===== src/rtl/panda_risc_v_pre_dcd_stage.sv =====
// Pre-decode stage: per-lane RV32 pre-decode of a fetch bundle, first-jump
// detection with static target computation, and a small output buffer.
module panda_risc_v_pre_dcd_stage #(
    parameter int INST_N    = 2,
    parameter int EN_RV32M  = 1,
    parameter int BUF_DEPTH = 2
) (
    input  logic                  clk,
    input  logic                  rst,
    input  logic                  flush,
    input  logic                  s_valid,
    output logic                  s_ready,
    input  logic [31:0]           s_pc,
    input  logic [32*INST_N-1:0]  s_inst,
    input  logic [INST_N-1:0]     s_lane_vld,
    output logic                  m_valid,
    input  logic                  m_ready,
    output logic [31:0]           m_pc,
    output logic [INST_N-1:0]     m_lane_vld,
    output logic [64*INST_N-1:0]  m_msg,
    output logic [INST_N-1:0]     m_illegal,
    output logic                  m_jmp_found,
    output logic [1:0]            m_jmp_lane,
    output logic [31:0]           m_jmp_tgt
);

    localparam logic [6:0] OP_LUI    = 7'b0110111;
    localparam logic [6:0] OP_AUIPC  = 7'b0010111;
    localparam logic [6:0] OP_JAL    = 7'b1101111;
    localparam logic [6:0] OP_JALR   = 7'b1100111;
    localparam logic [6:0] OP_BRANCH = 7'b1100011;
    localparam logic [6:0] OP_LOAD   = 7'b0000011;
    localparam logic [6:0] OP_STORE  = 7'b0100011;
    localparam logic [6:0] OP_IMM    = 7'b0010011;
    localparam logic [6:0] OP_REG    = 7'b0110011;
    localparam logic [6:0] OP_FENCE  = 7'b0001111;
    localparam logic [6:0] OP_SYSTEM = 7'b1110011;

    localparam logic       M_EN    = (EN_RV32M != 0);
    localparam logic [1:0] DEPTH_L = 2'(BUF_DEPTH);

    // Message bit positions of the jump flags
    localparam int MSG_B    = 8;
    localparam int MSG_JAL  = 7;
    localparam int MSG_JALR = 6;

    typedef struct packed {
        logic        illegal;
        logic [63:0] msg;
    } lane_dec_t;

    typedef struct packed {
        logic [31:0]          pc;
        logic [INST_N-1:0]    lane_vld;
        logic [64*INST_N-1:0] msg;
        logic [INST_N-1:0]    illegal;
        logic                 jmp_found;
        logic [1:0]           jmp_lane;
        logic [31:0]          jmp_tgt;
    } bundle_t;

    function automatic logic signed [20:0] j_imm(input logic [31:0] inst);
        return $signed({inst[31], inst[19:12], inst[20], inst[30:21], 1'b0});
    endfunction

    function automatic logic signed [20:0] i_imm(input logic [31:0] inst);
        return $signed({{9{inst[31]}}, inst[31:20]});
    endfunction

    function automatic logic signed [20:0] b_imm(input logic [31:0] inst);
        return $signed({{8{inst[31]}}, inst[31], inst[7], inst[30:25], inst[11:8], 1'b0});
    endfunction

    // Single-lane pre-decode: flags, register usage, jump offset, legality
    function automatic lane_dec_t pre_decode(input logic [31:0] inst);
        logic [6:0]         op;
        logic [2:0]         f3;
        logic [6:0]         f7;
        logic               legal;
        logic               rs1_vld, rs2_vld, rd_vld;
        logic               is_b, is_jal, is_jalr, is_csr_rw;
        logic               is_load, is_store, is_mul, is_div, is_rem;
        logic [11:0]        csr_addr;
        logic signed [20:0] ofs;
        lane_dec_t          res;

        op        = inst[6:0];
        f3        = inst[14:12];
        f7        = inst[31:25];
        legal     = 1'b0;
        rs1_vld   = 1'b0;
        rs2_vld   = 1'b0;
        rd_vld    = 1'b0;
        is_b      = 1'b0;
        is_jal    = 1'b0;
        is_jalr   = 1'b0;
        is_csr_rw = 1'b0;
        is_load   = 1'b0;
        is_store  = 1'b0;
        is_mul    = 1'b0;
        is_div    = 1'b0;
        is_rem    = 1'b0;
        csr_addr  = 12'd0;
        ofs       = '0;

        case (op)
            OP_LUI, OP_AUIPC: begin
                legal  = 1'b1;
                rd_vld = 1'b1;
            end
            OP_JAL: begin
                legal  = 1'b1;
                rd_vld = 1'b1;
                is_jal = 1'b1;
                ofs    = j_imm(inst);
            end
            OP_JALR: begin
                legal   = (f3 == 3'b000);
                rs1_vld = 1'b1;
                rd_vld  = 1'b1;
                is_jalr = 1'b1;
                ofs     = i_imm(inst);
            end
            OP_BRANCH: begin
                legal   = (f3 != 3'b010) && (f3 != 3'b011);
                rs1_vld = 1'b1;
                rs2_vld = 1'b1;
                is_b    = 1'b1;
                ofs     = b_imm(inst);
            end
            OP_LOAD: begin
                legal   = (f3 != 3'b011) && (f3 != 3'b110) && (f3 != 3'b111);
                rs1_vld = 1'b1;
                rd_vld  = 1'b1;
                is_load = 1'b1;
            end
            OP_STORE: begin
                legal    = (f3 == 3'b000) || (f3 == 3'b001) || (f3 == 3'b010);
                rs1_vld  = 1'b1;
                rs2_vld  = 1'b1;
                is_store = 1'b1;
            end
            OP_IMM: begin
                // Shifts carry a funct7 that must be a known pattern
                if (f3 == 3'b001)
                    legal = (f7 == 7'b0000000);
                else if (f3 == 3'b101)
                    legal = (f7 == 7'b0000000) || (f7 == 7'b0100000);
                else
                    legal = 1'b1;
                rs1_vld = 1'b1;
                rd_vld  = 1'b1;
            end
            OP_REG: begin
                if (f7 == 7'b0000000)
                    legal = 1'b1;
                else if (f7 == 7'b0100000)
                    legal = (f3 == 3'b000) || (f3 == 3'b101);
                else if (f7 == 7'b0000001)
                    legal = M_EN;
                rs1_vld = 1'b1;
                rs2_vld = 1'b1;
                rd_vld  = 1'b1;
                is_mul  = M_EN & inst[25] & ~inst[14];
                is_div  = M_EN & inst[25] & (inst[14:13] == 2'b10);
                is_rem  = M_EN & inst[25] & (inst[14:13] == 2'b11);
            end
            OP_FENCE: begin
                legal = (f3 == 3'b000) || (f3 == 3'b001);
            end
            OP_SYSTEM: begin
                is_csr_rw = (f3 != 3'b000);
                if (f3 != 3'b000)
                    csr_addr = inst[31:20];
                if (f3 == 3'b000) begin
                    // ecall, ebreak, mret, wfi
                    legal = (inst == 32'h0000_0073) || (inst == 32'h0010_0073) ||
                            (inst == 32'h3020_0073) || (inst == 32'h1050_0073);
                end else if (f3 == 3'b100) begin
                    legal = 1'b0;
                end else begin
                    legal   = 1'b1;
                    rs1_vld = ~f3[2];
                    rd_vld  = 1'b1;
                end
            end
            default: legal = 1'b0;
        endcase

        res.illegal = ~legal;
        res.msg     = {19'd0, csr_addr, rs1_vld, rs2_vld, rd_vld, ofs,
                       is_b, is_jal, is_jalr, is_csr_rw, is_load, is_store,
                       is_mul, is_div, is_rem};
        return res;
    endfunction

    // ---- stage p0: combinational pre-decode of the incoming bundle ----
    lane_dec_t          lane_dec_p0 [INST_N];
    bundle_t            dec_p0;
    logic               jmp_found_p0;
    logic [1:0]         jmp_lane_p0;
    logic               jmp_is_jalr_p0;
    logic signed [20:0] jmp_imm_p0;
    logic signed [31:0] jmp_ofs_p0;

    // Decode every lane independently
    always_comb begin
        for (int i = 0; i < INST_N; i++)
            lane_dec_p0[i] = pre_decode(s_inst[32*i +: 32]);
    end

    // Find the first valid jump, trim later lanes and compute its target
    always_comb begin
        dec_p0         = '0;
        jmp_found_p0   = 1'b0;
        jmp_lane_p0    = 2'd0;
        jmp_is_jalr_p0 = 1'b0;
        jmp_imm_p0     = '0;
        jmp_ofs_p0     = '0;
        // Scan downward so the lowest matching lane wins
        for (int i = INST_N - 1; i >= 0; i--) begin
            if (s_lane_vld[i] && (lane_dec_p0[i].msg[MSG_B] || lane_dec_p0[i].msg[MSG_JAL] ||
                                  lane_dec_p0[i].msg[MSG_JALR])) begin
                jmp_found_p0   = 1'b1;
                jmp_lane_p0    = 2'(i);
                jmp_is_jalr_p0 = lane_dec_p0[i].msg[MSG_JALR];
                jmp_imm_p0     = $signed(lane_dec_p0[i].msg[29:9]);
            end
        end
        jmp_ofs_p0 = {{11{jmp_imm_p0[20]}}, jmp_imm_p0};

        dec_p0.pc        = s_pc;
        dec_p0.jmp_found = jmp_found_p0;
        dec_p0.jmp_lane  = jmp_lane_p0;
        // JALR targets depend on a register value and are resolved later
        if (jmp_found_p0 && !jmp_is_jalr_p0)
            dec_p0.jmp_tgt = s_pc + {28'd0, jmp_lane_p0, 2'b00} + $unsigned(jmp_ofs_p0);
        for (int i = 0; i < INST_N; i++) begin
            dec_p0.msg[64*i +: 64] = lane_dec_p0[i].msg;
            dec_p0.illegal[i]      = lane_dec_p0[i].illegal & s_lane_vld[i];
            dec_p0.lane_vld[i]     = s_lane_vld[i] & (~jmp_found_p0 || (i <= int'(jmp_lane_p0)));
        end
    end

    // ---- stage p1: output buffer ----
    // Storage is always two entries; a depth-1 buffer simply never advances its pointers.
    bundle_t    buf_p1 [2];
    bundle_t    out_p1;
    logic [1:0] count_p1;
    logic [1:0] count_nxt;
    logic       wr_ptr_p1;
    logic       rd_ptr_p1;
    logic       push;
    logic       pop;

    function automatic logic ptr_inc(input logic p);
        return (BUF_DEPTH == 2) ? ~p : 1'b0;
    endfunction

    assign m_valid   = (count_p1 != 2'd0);
    assign push      = s_valid & s_ready & ~flush;
    assign pop       = m_valid & m_ready;
    assign count_nxt = count_p1 + {1'b0, push} - {1'b0, pop};

    // Buffer control: occupancy, pointers and the registered ready
    always_ff @(posedge clk or posedge rst) begin
        if (rst) begin
            count_p1  <= 2'd0;
            wr_ptr_p1 <= 1'b0;
            rd_ptr_p1 <= 1'b0;
            s_ready   <= 1'b0;
        end else if (flush) begin
            count_p1  <= 2'd0;
            wr_ptr_p1 <= 1'b0;
            rd_ptr_p1 <= 1'b0;
            s_ready   <= 1'b1;
        end else begin
            count_p1 <= count_nxt;
            if (push)
                wr_ptr_p1 <= ptr_inc(wr_ptr_p1);
            if (pop)
                rd_ptr_p1 <= ptr_inc(rd_ptr_p1);
            // Ready looks at next occupancy, so a full buffer popped now reopens next cycle
            s_ready <= (count_nxt < DEPTH_L);
        end
    end

    // Buffer storage; contents are only visible while counted as occupied
    always_ff @(posedge clk) begin
        if (push)
            buf_p1[wr_ptr_p1] <= dec_p0;
    end

    // Zero the outputs whenever nothing is buffered
    always_comb begin
        out_p1 = '0;
        if (m_valid)
            out_p1 = buf_p1[rd_ptr_p1];
    end

    assign m_pc        = out_p1.pc;
    assign m_lane_vld  = out_p1.lane_vld;
    assign m_msg       = out_p1.msg;
    assign m_illegal   = out_p1.illegal;
    assign m_jmp_found = out_p1.jmp_found;
    assign m_jmp_lane  = out_p1.jmp_lane;
    assign m_jmp_tgt   = out_p1.jmp_tgt;

endmodule


===== config.mk =====
export PLATFORM = ihp-sg13g2
export DESIGN_NAME = panda_risc_v_pre_dcd_stage
export DESIGN_NICKNAME = d
export VERILOG_FILES = /design/src/rtl/panda_risc_v_pre_dcd_stage.sv
export SDC_FILE = /design/constraint.sdc
export NUM_CORES = 1
export LEC_CHECK = 0
export ABC_CLOCK_PERIOD_IN_PS = 2820
export BUFFER_PORTS_ARGS = -buffer_cell sg13g2_buf_2
export CAP_MARGIN = 10
export CORE_ASPECT_RATIO = 1.75
export CORE_MARGIN = 24
export CORE_UTILIZATION = 59
export DETAILED_ROUTE_END_ITERATION = 8
export GPL_ROUTABILITY_DRIVEN = 0
export PLACE_DENSITY = 0.86
export SYNTH_ARGS = -nofsm -noshare
export SYNTH_HDL_FRONTEND = slang
export SYNTH_SLANG_ARGS = --single-unit
export TNS_END_PERCENT = 100

===== constraint.sdc =====
create_clock -name clk -period 2.82 [get_ports clk]
set_input_delay 0.141 -clock clk [delete_from_list [all_inputs] [get_ports clk]]
set_output_delay 0.141 -clock clk [all_outputs]
set_load 0.01 [all_outputs]

==> flow_metrics.env, run 1 <==
export IMPL_result_of_the_run="finished clean"
export IMPL_cp_required_ns=2.96
export IMPL_netSwitchingFraction_pct=18.2
export IMPL_die_width_um=234
export IMPL_p_leak_nw=1290
export IMPL_power_net_switching_mw=2.25
export IMPL_clkSlewWorstSetupHoldPaths_ns=0.02
export IMPL_fp_row_count=85
export IMPL_clock_tree_root_cell="sg13g2_buf_16"
export IMPL_post_synthesis_sequential_area_ratio_pct=44.4
export IMPL_drtAntennaViolNets=0
export IMPL_timing_final_max_slew_violations=0
export IMPL_post_synth_cell_area_avg_um2=15.0
export IMPL_first_global_vias=18500
export IMPL_clk_latency_ns=0.28
export IMPL_seqPwrFrac_pct=55.1
export IMPL_syn_to_final_growth_pct=21.3
export IMPL_period_minus_slack_ns=2.68
export IMPL_setup_tns_final_ns=0
export IMPL_hold_viol=0
export IMPL_synth_cells=2391
export IMPL_place_detailed_hpwl_mm=75.8
export IMPL_cts_htree_levels=3
export IMPL_holdCritPathClass="primary input to flip-flop"
export IMPL_combPwrFrac_pct=9.3
export IMPL_power_per_cell_area_mw_per_mm2=285
export IMPL_detail_route_wirelength_mm=93.0
export IMPL_max_slew_margin_pct=72.9
export IMPL_path_max_fanout=6
export IMPL_synth_compound_gate_area_share_pct=14.5
export IMPL_drt_drc_violations_left=0
export IMPL_routedWlPerCell_um=29.7
export IMPL_num_tap_cells=0
export IMPL_synth_common_cells="sg13g2_nand2_1 (448), sg13g2_dfrbpq_1 (325), sg13g2_a21oi_1 (241), sg13g2_o21ai_1 (241), sg13g2_buf_1 (233)"
export IMPL_final_fill_count=2733
export IMPL_cts_tree="done"
export IMPL_yosysTopAreaCellShare_pct=44.4
export IMPL_fin_ws_ns=0.143
export IMPL_drt_pass1_iter_count=5
export IMPL_category_of_the_worst_setup_path_capture_point="flip-flop"
export IMPL_cts_buffers_inserted=50
export IMPL_multiInputGateArea_mm2=0.0170
export IMPL_io_pins=304
export IMPL_antenna_cells=0
export IMPL_p_total_mw=12.4
export IMPL_synth_main_ff_cell="sg13g2_dfrbpq_1"
export IMPL_post_route_cells_drive_above_1_share_pct=12.4
export IMPL_period_utilization_post_route_pct=94.9
export IMPL_cts_root_to_sink_buffers=3
export IMPL_most_frequent_cell_after_synthesis="sg13g2_nand2_1"
export IMPL_power_share_clock_pct=35.6
export IMPL_grt_overflow_total=0
export IMPL_synth_warning_count=1
export IMPL_startpoint_type="primary input"
export IMPL_floorplan_initialDensity_pct=59.9
export IMPL_ys_seq_elements=325
export IMPL_die_h_um=374
export IMPL_vdd_drop_max_uv=13200
export IMPL_setup_violations_final=0
export IMPL_syn_area_mm2=0.0359
export IMPL_vias=19200
export IMPL_gr_usage_all_layers_pct=13.8
export IMPL_io_buffer_count=264
export IMPL_grt_max_degree=9
export IMPL_synth_cell_types=40
export IMPL_sequential_cell_area_mm2=0.0159
export IMPL_num_nets_final=3232
export IMPL_post_synth_and_or_nand_nor_area_fraction_pct=22.8
export IMPL_synth_comb_area_leader="simple AND/OR/NAND/NOR gates"
export IMPL_drv_cap=0
export IMPL_maxClockFrequency_mhz=374
export IMPL_grt_first_pass_wirelength_mm=138
export IMPL_p_int_mw=10.1
export IMPL_vias_per_cell=6.14
export IMPL_worstMarginPinSlew_ns=0.679
export IMPL_die_outline_area_mm2=0.0877
export IMPL_synth_xor_xnor_area_share_pct=2.95
export IMPL_grt_antenna_before_repair=0
export IMPL_netlist_top_cell_by_area="sg13g2_dfrbpq_1"
export IMPL_ys_top_cells_by_area="sg13g2_dfrbpq_1 (44%), sg13g2_nand2_1 (9.1%), sg13g2_mux2_1 (7.1%), sg13g2_a21oi_1 (6.1%), sg13g2_o21ai_1 (6.1%)"
export IMPL_clock_sink_count=325
export IMPL_max_fanout_violation_count=0
export IMPL_post_synth_mux_area_share_pct=7.13
export IMPL_finClkSkew_ns=0.00565
export IMPL_fp_coreArea_mm2=0.0598
export IMPL_pre_cts_ws_ns=-0.125
export IMPL_critical_path_arrival_ns=2.82
export IMPL_drt_iter0_markers=1441
export IMPL_kind_of_critical_path="primary input to flip-flop"
==> stage by stage <==
stage	hold WS, ns	area [um2]	instances	utilization (%)
6_report	0.0865	43500	3135	72.7
5_1_grt	0.0427	43500	3135	72.7
4_1_cts	0.0273	43400	3128	72.6
3_5_place_dp	0.276	40800	3069	68.2
3_3_place_gp	0.271	40800	3069	68.2
2_1_floorplan	0.260	38500	2748	-
==> power by group through the flow <==
| stage | clock, mW | combinational (mW) | sequential, mW |
|---|---|---|---|
| 2_1_floorplan | 0 | 0.771 | 6.83 |
| 3_3_place_gp | 0 | 1.08 | 6.86 |
| 3_5_place_dp | 0 | 1.11 | 6.88 |
| 4_1_cts | 4.41 | 1.13 | 6.83 |
| 5_1_grt | 4.57 | 1.26 | 6.86 |
| 6_report | 4.41 | 1.15 | 6.83 |
==> flip-flops by register name (all words and copies together) (netlist names) <==
| register | flops |
|---|---|
| count_p1 | 2 |
| buf_p1 | 320 |
| s_ready | 1 |
| rd_ptr_p1 | 1 |
| wr_ptr_p1 | 1 |
==> final cells by class <==
cell class	count	share of cell area, %
clock buffer	58	6.00
inverter	40	0.509
multi-input combinational	1726	39.1
sequential	325	36.6
tie	359	5.99
timing repair buffer	627	11.8
==> logic make-up (layout without fill, tap and decap cells) <==
logic type	count (synthesis)	after routing
compound gates	547	547
xor+xnor	73	73
buf+inv	338	725
flops	325	325
mux	141	141
other cells	2	359
simple gates	965	965
==> worst max-delay path, stage by stage <==
cell and delay, ns:
sg13g2_buf_2 0.07, sg13g2_nand3b_1 0.18, sg13g2_buf_1 0.16, sg13g2_or2_1 0.20, sg13g2_buf_1 0.15, sg13g2_nor4_1 0.25
sg13g2_o21ai_1 0.12, sg13g2_buf_2 0.12, sg13g2_and4_1 0.10, sg13g2_o21ai_1 0.14, sg13g2_and2_1 0.16, sg13g2_a21oi_1 0.08
sg13g2_o21ai_1 0.13, sg13g2_a22oi_1 0.10, sg13g2_buf_1 0.10, sg13g2_a21o_1 0.15, sg13g2_or3_1 0.16, sg13g2_and3_2 0.11
sg13g2_or3_1 0.14, sg13g2_o21ai_1 0.04
==> cell usage in the layout (no fill, tap or decap), types with 39 or more instances in the layout <==
| master | count |
|---|---|
| sg13g2_buf_16 | 57 |
| sg13g2_nor2_1 | 91 |
| sg13g2_o21ai_1 | 241 |
| sg13g2_nand2_1 | 448 |
| sg13g2_a21oi_1 | 241 |
| sg13g2_buf_1 | 331 |
| sg13g2_nand2b_1 | 178 |
| sg13g2_tielo | 39 |
| sg13g2_mux2_1 | 141 |
| sg13g2_tiehi | 320 |
| sg13g2_xnor2_1 | 49 |
| sg13g2_dfrbpq_1 | 325 |
| sg13g2_buf_2 | 290 |
==> path summary, 6_finish.rpt <==
kind	slack [ns]	endpoint	cells after the start	startpoint
max	0.14	buf_p1[0][30]	20	s_inst[36]
min	0.09	buf_p1[1][119]	3	s_inst[56]
max reg2reg	1.06	buf_p1[1][80]	9	s_ready
min reg2reg	0.28	buf_p1[1][75]	2	buf_p1[1][75]
max in group asynchronous	2.63	count_p1[1]	2	rst
min in group asynchronous	0.17	count_p1[0]	2	rst
==> timing repair <==
item / CTS / global route
setup endpoints to repair: 0 / 3
gates resized for setup: 0 / 3
hold buffers: 1 / 0
hold endpoints to repair: 4 / 0
setup buffers: 0 / 7
==> per-layer routing <==
metal	part of all wire (%)	vias to the layer above	wire length (um)	GRT usage, %
Metal5	0.072	-	67	0
Metal4	10	13	9280	2.24
Metal3	41	1095	37900	19.6
Metal2	49	8798	45700	35.1
Metal1	-	9343	-	-
No activity file was read; power rests on OpenSTA's default activity.
==> run 2: changes to the inputs <==
Settings changed: CORE_ASPECT_RATIO 1.75 to default.
==> run 2 against run 1 <==
Net effect: combinational power about the same; global-route usage down 0.43 points; sequential power about the same; non-clock buffer count down 72; cell area down 1.7%; hold slack worse by 0.045 ns; via count down 1.4%; fmax down 2.2%; clock-buffer cell count unchanged; critical endpoint is now buf_p1[1][13]; largest cell class unchanged; largest power group unchanged.
==> flow_metrics.env, run 2 (same netlist as run 1, synthesis figures left out) <==
export IMPL_result_of_the_run="finished clean"
export IMPL_max_fanout_violation_count=0
export IMPL_layout_commonest_cell="sg13g2_nand2_1"
export IMPL_grt_overflow_total=0
export IMPL_vias_per_cell=6.20
export IMPL_floorplan_initialDensity_pct=60.2
export IMPL_die_outline_area_mm2=0.0868
export IMPL_die_h_um=295
export IMPL_detail_route_wirelength_metal2_mm=45.5
export IMPL_grt_first_pass_wirelength_mm=134
export IMPL_clock_sink_count=325
export IMPL_post_route_cells_drive_above_1_share_pct=12.3
export IMPL_grt_max_degree=9
export IMPL_use_metal3_pct=20.1
export IMPL_cts_root_to_sink_buffers=3
export IMPL_r2r_start="s_ready"
export IMPL_drt_pass1_iter_count=7
export IMPL_power_share_clock_pct=34.1
export IMPL_vias=19000
export IMPL_worstMarginPinSlew_ns=0.712
export IMPL_combPwrFrac_pct=9.4
export IMPL_grt_antenna_before_repair=0
export IMPL_timing_critical_path_slowest_stage_cell="sg13g2_a221oi_1"
export IMPL_layout_common_cells="sg13g2_nand2_1 (448), sg13g2_dfrbpq_1 (325), sg13g2_tiehi (320)"
export IMPL_power_net_switching_mw=2.20
export IMPL_num_nets_final=3160
export IMPL_io_pins=304
export IMPL_clock_tree_root_cell="sg13g2_buf_8"
export IMPL_first_global_vias=18300
export IMPL_hold_viol=0
export IMPL_number_of_cells_in_the_finished_layout_apart_from_fillers=3063
export IMPL_num_tap_cells=0
export IMPL_drtAntennaViolNets=0
export IMPL_gr_usage_all_layers_pct=13.3
export IMPL_grt_util_metal2_pct=33.4
export IMPL_hold_path_startpoint="s_inst[56]"
export IMPL_io_buffer_count=264
export IMPL_reg_largest_list="buf_p1 x320, count_p1 x2"
export IMPL_cts_htree_levels=3
export IMPL_grt_setup_unrepaired="no"
export IMPL_regMostFlops="buf_p1"
export IMPL_syn_to_final_growth_pct=19.2
export IMPL_p_leak_nw=1320
export IMPL_cts_tree="done"
export IMPL_critPathTopFamily="compound AO/OA/AOI/OAI gates"
export IMPL_power_per_cell_area_mw_per_mm2=283
export IMPL_crit_path_max_incr_delay_ns=0.29
export IMPL_p_int_mw=9.89
export IMPL_final_core_util_pct=71.8
export IMPL_vdd_drop_max_uv=11000
export IMPL_clk_latency_ns=0.33
export IMPL_p_total_mw=12.1
export IMPL_clkSlewWorstSetupHoldPaths_ns=0.03
export IMPL_grt_busiest_layer="Metal2"
export IMPL_drt_iter0_markers=1820
export IMPL_fp_coreArea_mm2=0.0596
export IMPL_max_slew_margin_pct=71.6
export IMPL_placedInstanceArea_mm2=0.0403
export IMPL_cp_required_ns=3.02
export IMPL_critical_path_buffers_and_inverters=3
export IMPL_period_utilization_post_route_pct=97.1
export IMPL_period_minus_slack_ns=2.74
export IMPL_cts_buffers_inserted=50
export IMPL_drv_cap=0
export IMPL_setup_violations_final=0
export IMPL_placedCellCount=3003
export IMPL_holdCritPathClass="primary input to flip-flop"
export IMPL_kind_of_critical_path="primary input to flip-flop"
export IMPL_startpoint_type="primary input"
export IMPL_finish_instance_area_mm2=0.0428
export IMPL_holdWs_ns=0.0414
export IMPL_place_detailed_hpwl_mm=73.4
export IMPL_cp_cell_sequence="buf_2 -> nand3b_1 -> buf_1 -> or4_1 -> a21oi_1 -> o21ai_1 -> xor2_1 -> a221oi_1 -> or3_1 -> a21oi_2 -> a221oi_1 -> buf_1 -> a21o_1 -> o21ai_1 -> a221oi_1 -> xnor2_1 -> nand2_1 -> o21ai_1"
export IMPL_metal3_wirelength_mm=38.0
export IMPL_detail_route_wirelength_mm=90.9
export IMPL_routedWlPerCell_um=29.7
export IMPL_category_of_the_worst_setup_path_capture_point="flip-flop"
export IMPL_path_max_fanout=7
export IMPL_timing_final_max_slew_violations=0
export IMPL_die_width_um=295
export IMPL_drt_drc_violations_left=0
export IMPL_metal4_length_mm=7.08
export IMPL_grt_use_metal4_pct=1.26
export IMPL_fp_row_count=64
export IMPL_largest_reg_flops=320
export IMPL_antenna_cells=0
export IMPL_worst_setup_path_startpoint="s_inst[4]"
export IMPL_critical_path_arrival_ns=2.93
export IMPL_seqPwrFrac_pct=56.5
export IMPL_netSwitchingFraction_pct=18.2
export IMPL_finClkSkew_ns=0.0121
export IMPL_maxClockFrequency_mhz=365
## run 2: layout make-up
| class | instances | area [um2] |
|---|---|---|
| multi-input combinational | 1726 | 17000 |
| fill | 2651 | 16800 |
| sequential | 325 | 15900 |
| timing repair buffer | 555 | 4590 |
| tie | 359 | 2610 |
| clock buffer | 58 | 2410 |
| inverter | 40 | 221 |
## run 2: repair_timing
action | in CTS | in global routing
endpoints found under the hold margin | 4 | 0
hold buffers | 1 | 0
endpoints found under the setup margin | 0 | 4
setup buffers | 0 | 1
resized for setup | 0 | 1
## run 2: per-layer routing
metal,up-vias,part of all wire (%)
Metal5,-,0.43
Metal4,34,7.8
Metal3,1027,42
Metal2,8760,50
Metal1,9167,-
## run 2: power groups by stage
stage	sequential (mW)	combinational, mW	clock [mW]
after floorplan	6.83	0.771	0
after global placement	6.86	1.06	0
after detailed placement	6.88	1.09	0
after CTS	6.83	1.11	4.12
after global routing	6.85	1.24	4.28
final	6.83	1.14	4.12
## run 2: final timing paths
path / endpoint / slack, ns / cells past startpoint
min in group asynchronous: rd_ptr_p1 / 0.13 / 2
max in group asynchronous: count_p1[0] / 2.67 / 2
max: buf_p1[1][13] / 0.08 / 18
min reg2reg: buf_p1[1][28] / 0.28 / 2
max reg2reg: buf_p1[0][148] / 1.02 / 7
min: buf_p1[1][119] / 0.04 / 3
## run 2: stage by stage
stage          setup slack, ns  TNS, ns
4_1_cts                  0.193        0
5_1_grt                 0.0149        0
3_5_place_dp            -0.148    -1.04
2_1_floorplan            0.230        0
3_3_place_gp           -0.0379  -0.0732
6_report                0.0819        0
## run 2: worst reg2reg max path: stages, from the launching register on
cell	delay [ns]
sg13g2_dfrbpq_1	0.18
sg13g2_nand2_1	0.17
sg13g2_nor3_1	0.18
sg13g2_buf_1	0.21
sg13g2_buf_1	0.25
sg13g2_buf_1	0.21
sg13g2_buf_1	0.27
sg13g2_mux2_1	0.22
==> run 3: changes to the inputs <==
Settings changed: BUFFER_PORTS_ARGS -buffer_cell sg13g2_buf_2 to default, CORE_UTILIZATION 59 to 60, DONT_BUFFER_PORTS from default to 1, PLACE_DENSITY 0.86 to 0.81.
==> run 3 against run 2 <==
Net effect: die area down 1.4%; sequential cell count unchanged; clock-buffer cell count unchanged; routed wire length about the same; clock power about the same; utilization down 2.4 points; power down 0.82%; largest cell class unchanged.
==> flow_metrics.env, run 3 (same netlist as run 1, synthesis figures left out) <==
export IMPL_cp_required_ns=3.01
export IMPL_post_route_cells_drive_above_1_share_pct=3.92
export IMPL_timing_critical_path_slowest_stage_cell="sg13g2_or4_1"
export IMPL_finClkSkew_ns=0.00782
export IMPL_io_buffer_count=0
export IMPL_clock_sink_count=325
export IMPL_drt_drc_violations_left=0
export IMPL_io_pins=304
export IMPL_crit_path_max_incr_delay_ns=0.28
export IMPL_p_total_mw=12.0
export IMPL_max_fanout_violation_count=0
export IMPL_startpoint_type="primary input"
export IMPL_cts_htree_levels=3
export IMPL_category_of_the_worst_setup_path_capture_point="flip-flop"
export IMPL_kind_of_critical_path="primary input to flip-flop"
export IMPL_final_core_util_pct=69.4
export IMPL_worst_setup_path_startpoint="s_inst[32]"
export IMPL_grt_antenna_before_repair=0
export IMPL_hold_viol=0
export IMPL_holdCritPathClass="primary input to flip-flop"
export IMPL_multiInputGateArea_mm2=0.0170
export IMPL_clk_latency_ns=0.33
export IMPL_vdd_drop_max_uv=4420
export IMPL_die_h_um=293
export IMPL_fp_coreArea_mm2=0.0591
export IMPL_die_width_um=293
export IMPL_fp_row_count=64
export IMPL_grt_setup_unrepaired="no"
export IMPL_final_fill_count=2762
export IMPL_path_max_fanout=8
export IMPL_cts_tree="done"
export IMPL_sequential_cell_area_mm2=0.0159
export IMPL_vias_per_cell=6.39
export IMPL_num_tap_cells=0
export IMPL_drt_iter0_markers=1528
export IMPL_critical_path_top_cell_by_count="sg13g2_a221oi_1"
export IMPL_p_leak_nw=1370
export IMPL_routedWlPerCell_um=32.3
export IMPL_place_detailed_hpwl_mm=71.5
export IMPL_layout_common_cells="sg13g2_nand2_1 (448), sg13g2_dfrbpq_1 (325), sg13g2_tiehi (320)"
export IMPL_num_nets_final=2903
export IMPL_drtAntennaViolNets=0
export IMPL_reg_largest_list="buf_p1 x320, count_p1 x2"
export IMPL_power_per_cell_area_mw_per_mm2=292
export IMPL_maxClockFrequency_mhz=367
export IMPL_grt_overflow_total=0
export IMPL_period_utilization_post_route_pct=96.7
export IMPL_first_global_vias=17200
export IMPL_die_outline_area_mm2=0.0856
export IMPL_timing_final_max_slew_violations=0
export IMPL_drv_cap=0
export IMPL_period_minus_slack_ns=2.73
export IMPL_floorplan_initialDensity_pct=60.7
export IMPL_clkSlewWorstSetupHoldPaths_ns=0.03
export IMPL_metal4_length_mm=7.77
export IMPL_syn_to_final_growth_pct=14.4
export IMPL_layout_commonest_cell="sg13g2_nand2_1"
export IMPL_setup_violations_final=0
export IMPL_cts_buffers_inserted=50
export IMPL_r2r_start="count_p1[1]"
export IMPL_hold_path_startpoint="s_inst[4]"
export IMPL_max_slew_margin_pct=67.9
export IMPL_drt_pass1_iter_count=5
export IMPL_grt_first_pass_wirelength_mm=132
export IMPL_clock_tree_root_cell="sg13g2_buf_8"
export IMPL_detail_route_wirelength_mm=90.9
export IMPL_grt_max_degree=14
export IMPL_detail_route_wirelength_metal2_mm=43.8
export IMPL_cts_root_to_sink_buffers=3
export IMPL_regMostFlops="buf_p1"
export IMPL_critical_path_arrival_ns=2.91
export IMPL_cp_cell_sequence="nand2_1 -> or4_1 -> buf_1 -> nor3_2 -> a221oi_1 -> and2_1 -> a221oi_1 -> or3_1 -> a21oi_2 -> a221oi_1 -> buf_2 -> buf_1 -> a21o_1 -> o21ai_1 -> a221oi_1 -> xnor2_1 -> nand2_1 -> o21ai_1"
export IMPL_worstMarginPinSlew_ns=0.806
export IMPL_largest_reg_flops=320
export IMPL_metal3_wirelength_mm=39.0
export IMPL_result_of_the_run="finished clean"
export IMPL_gr_usage_all_layers_pct=13.5
export IMPL_vias=18000
## run 3: report_power, final
part	switching [mW]	internal (mW)
clock network	1.42	2.72
logic	0.586	0.429
registers	0.131	6.70
total	2.14	9.85
## run 3: area by class of cell
class / count / area share, %
inverter: 40 / 0.539
antenna: 5 / 0.0663
tie: 359 / 6.35
clock buffer: 58 / 5.88
sequential: 325 / 38.8
timing repair buffer: 298 / 6.91
multi-input combinational: 1726 / 41.5
## run 3: metal layers
metal   up-vias  track usage [%]  share of wire, %
Metal2     8315             33.2                48
Metal4       30             1.46               8.5
Metal5        -           0.0886              0.39
Metal3      956             20.7                43
Metal1     8663                -                 -
## run 3: final timing paths
path	slack, ns	endpoint	cells past startpoint
worst min register to register	0.28	buf_p1[1][122]	2
worst max register to register	0.98	rd_ptr_p1	6
worst max-delay path	0.09	buf_p1[0][13]	18
worst min-delay path	0.02	buf_p1[0][41]	2
min in group asynchronous	0.06	count_p1[0]	1
max in group asynchronous	2.74	wr_ptr_p1	1
## run 3: through the flow
stage	setup slack, ns	area [um2]	setup TNS, ns	instances	hold WS, ns
after floorplan	0.230	38500	0	2748	0.260
after global placement	0.0291	37500	0	2680	0.201
after detailed placement	-0.160	37500	-1.71	2680	0.201
after CTS	0.189	40900	0	2800	0.000161
after global routing	0.0192	41000	0	2806	0.000495
final	0.0936	41000	0	2811	0.0191
## run 3: critical path, delay by kind of cell
family / cells / cell delay (ns)
simple gates: 6 / 1.05
buf+inv: 3 / 0.46
compound gates: 8 / 1.10
xor+xnor: 1 / 0.15
## run 3: timing repair
action,in CTS,in global routing
hold endpoints to repair,148,7
hold buffers,62,5
setup buffers,0,1
gates resized for setup,0,1
setup endpoints to repair,0,3
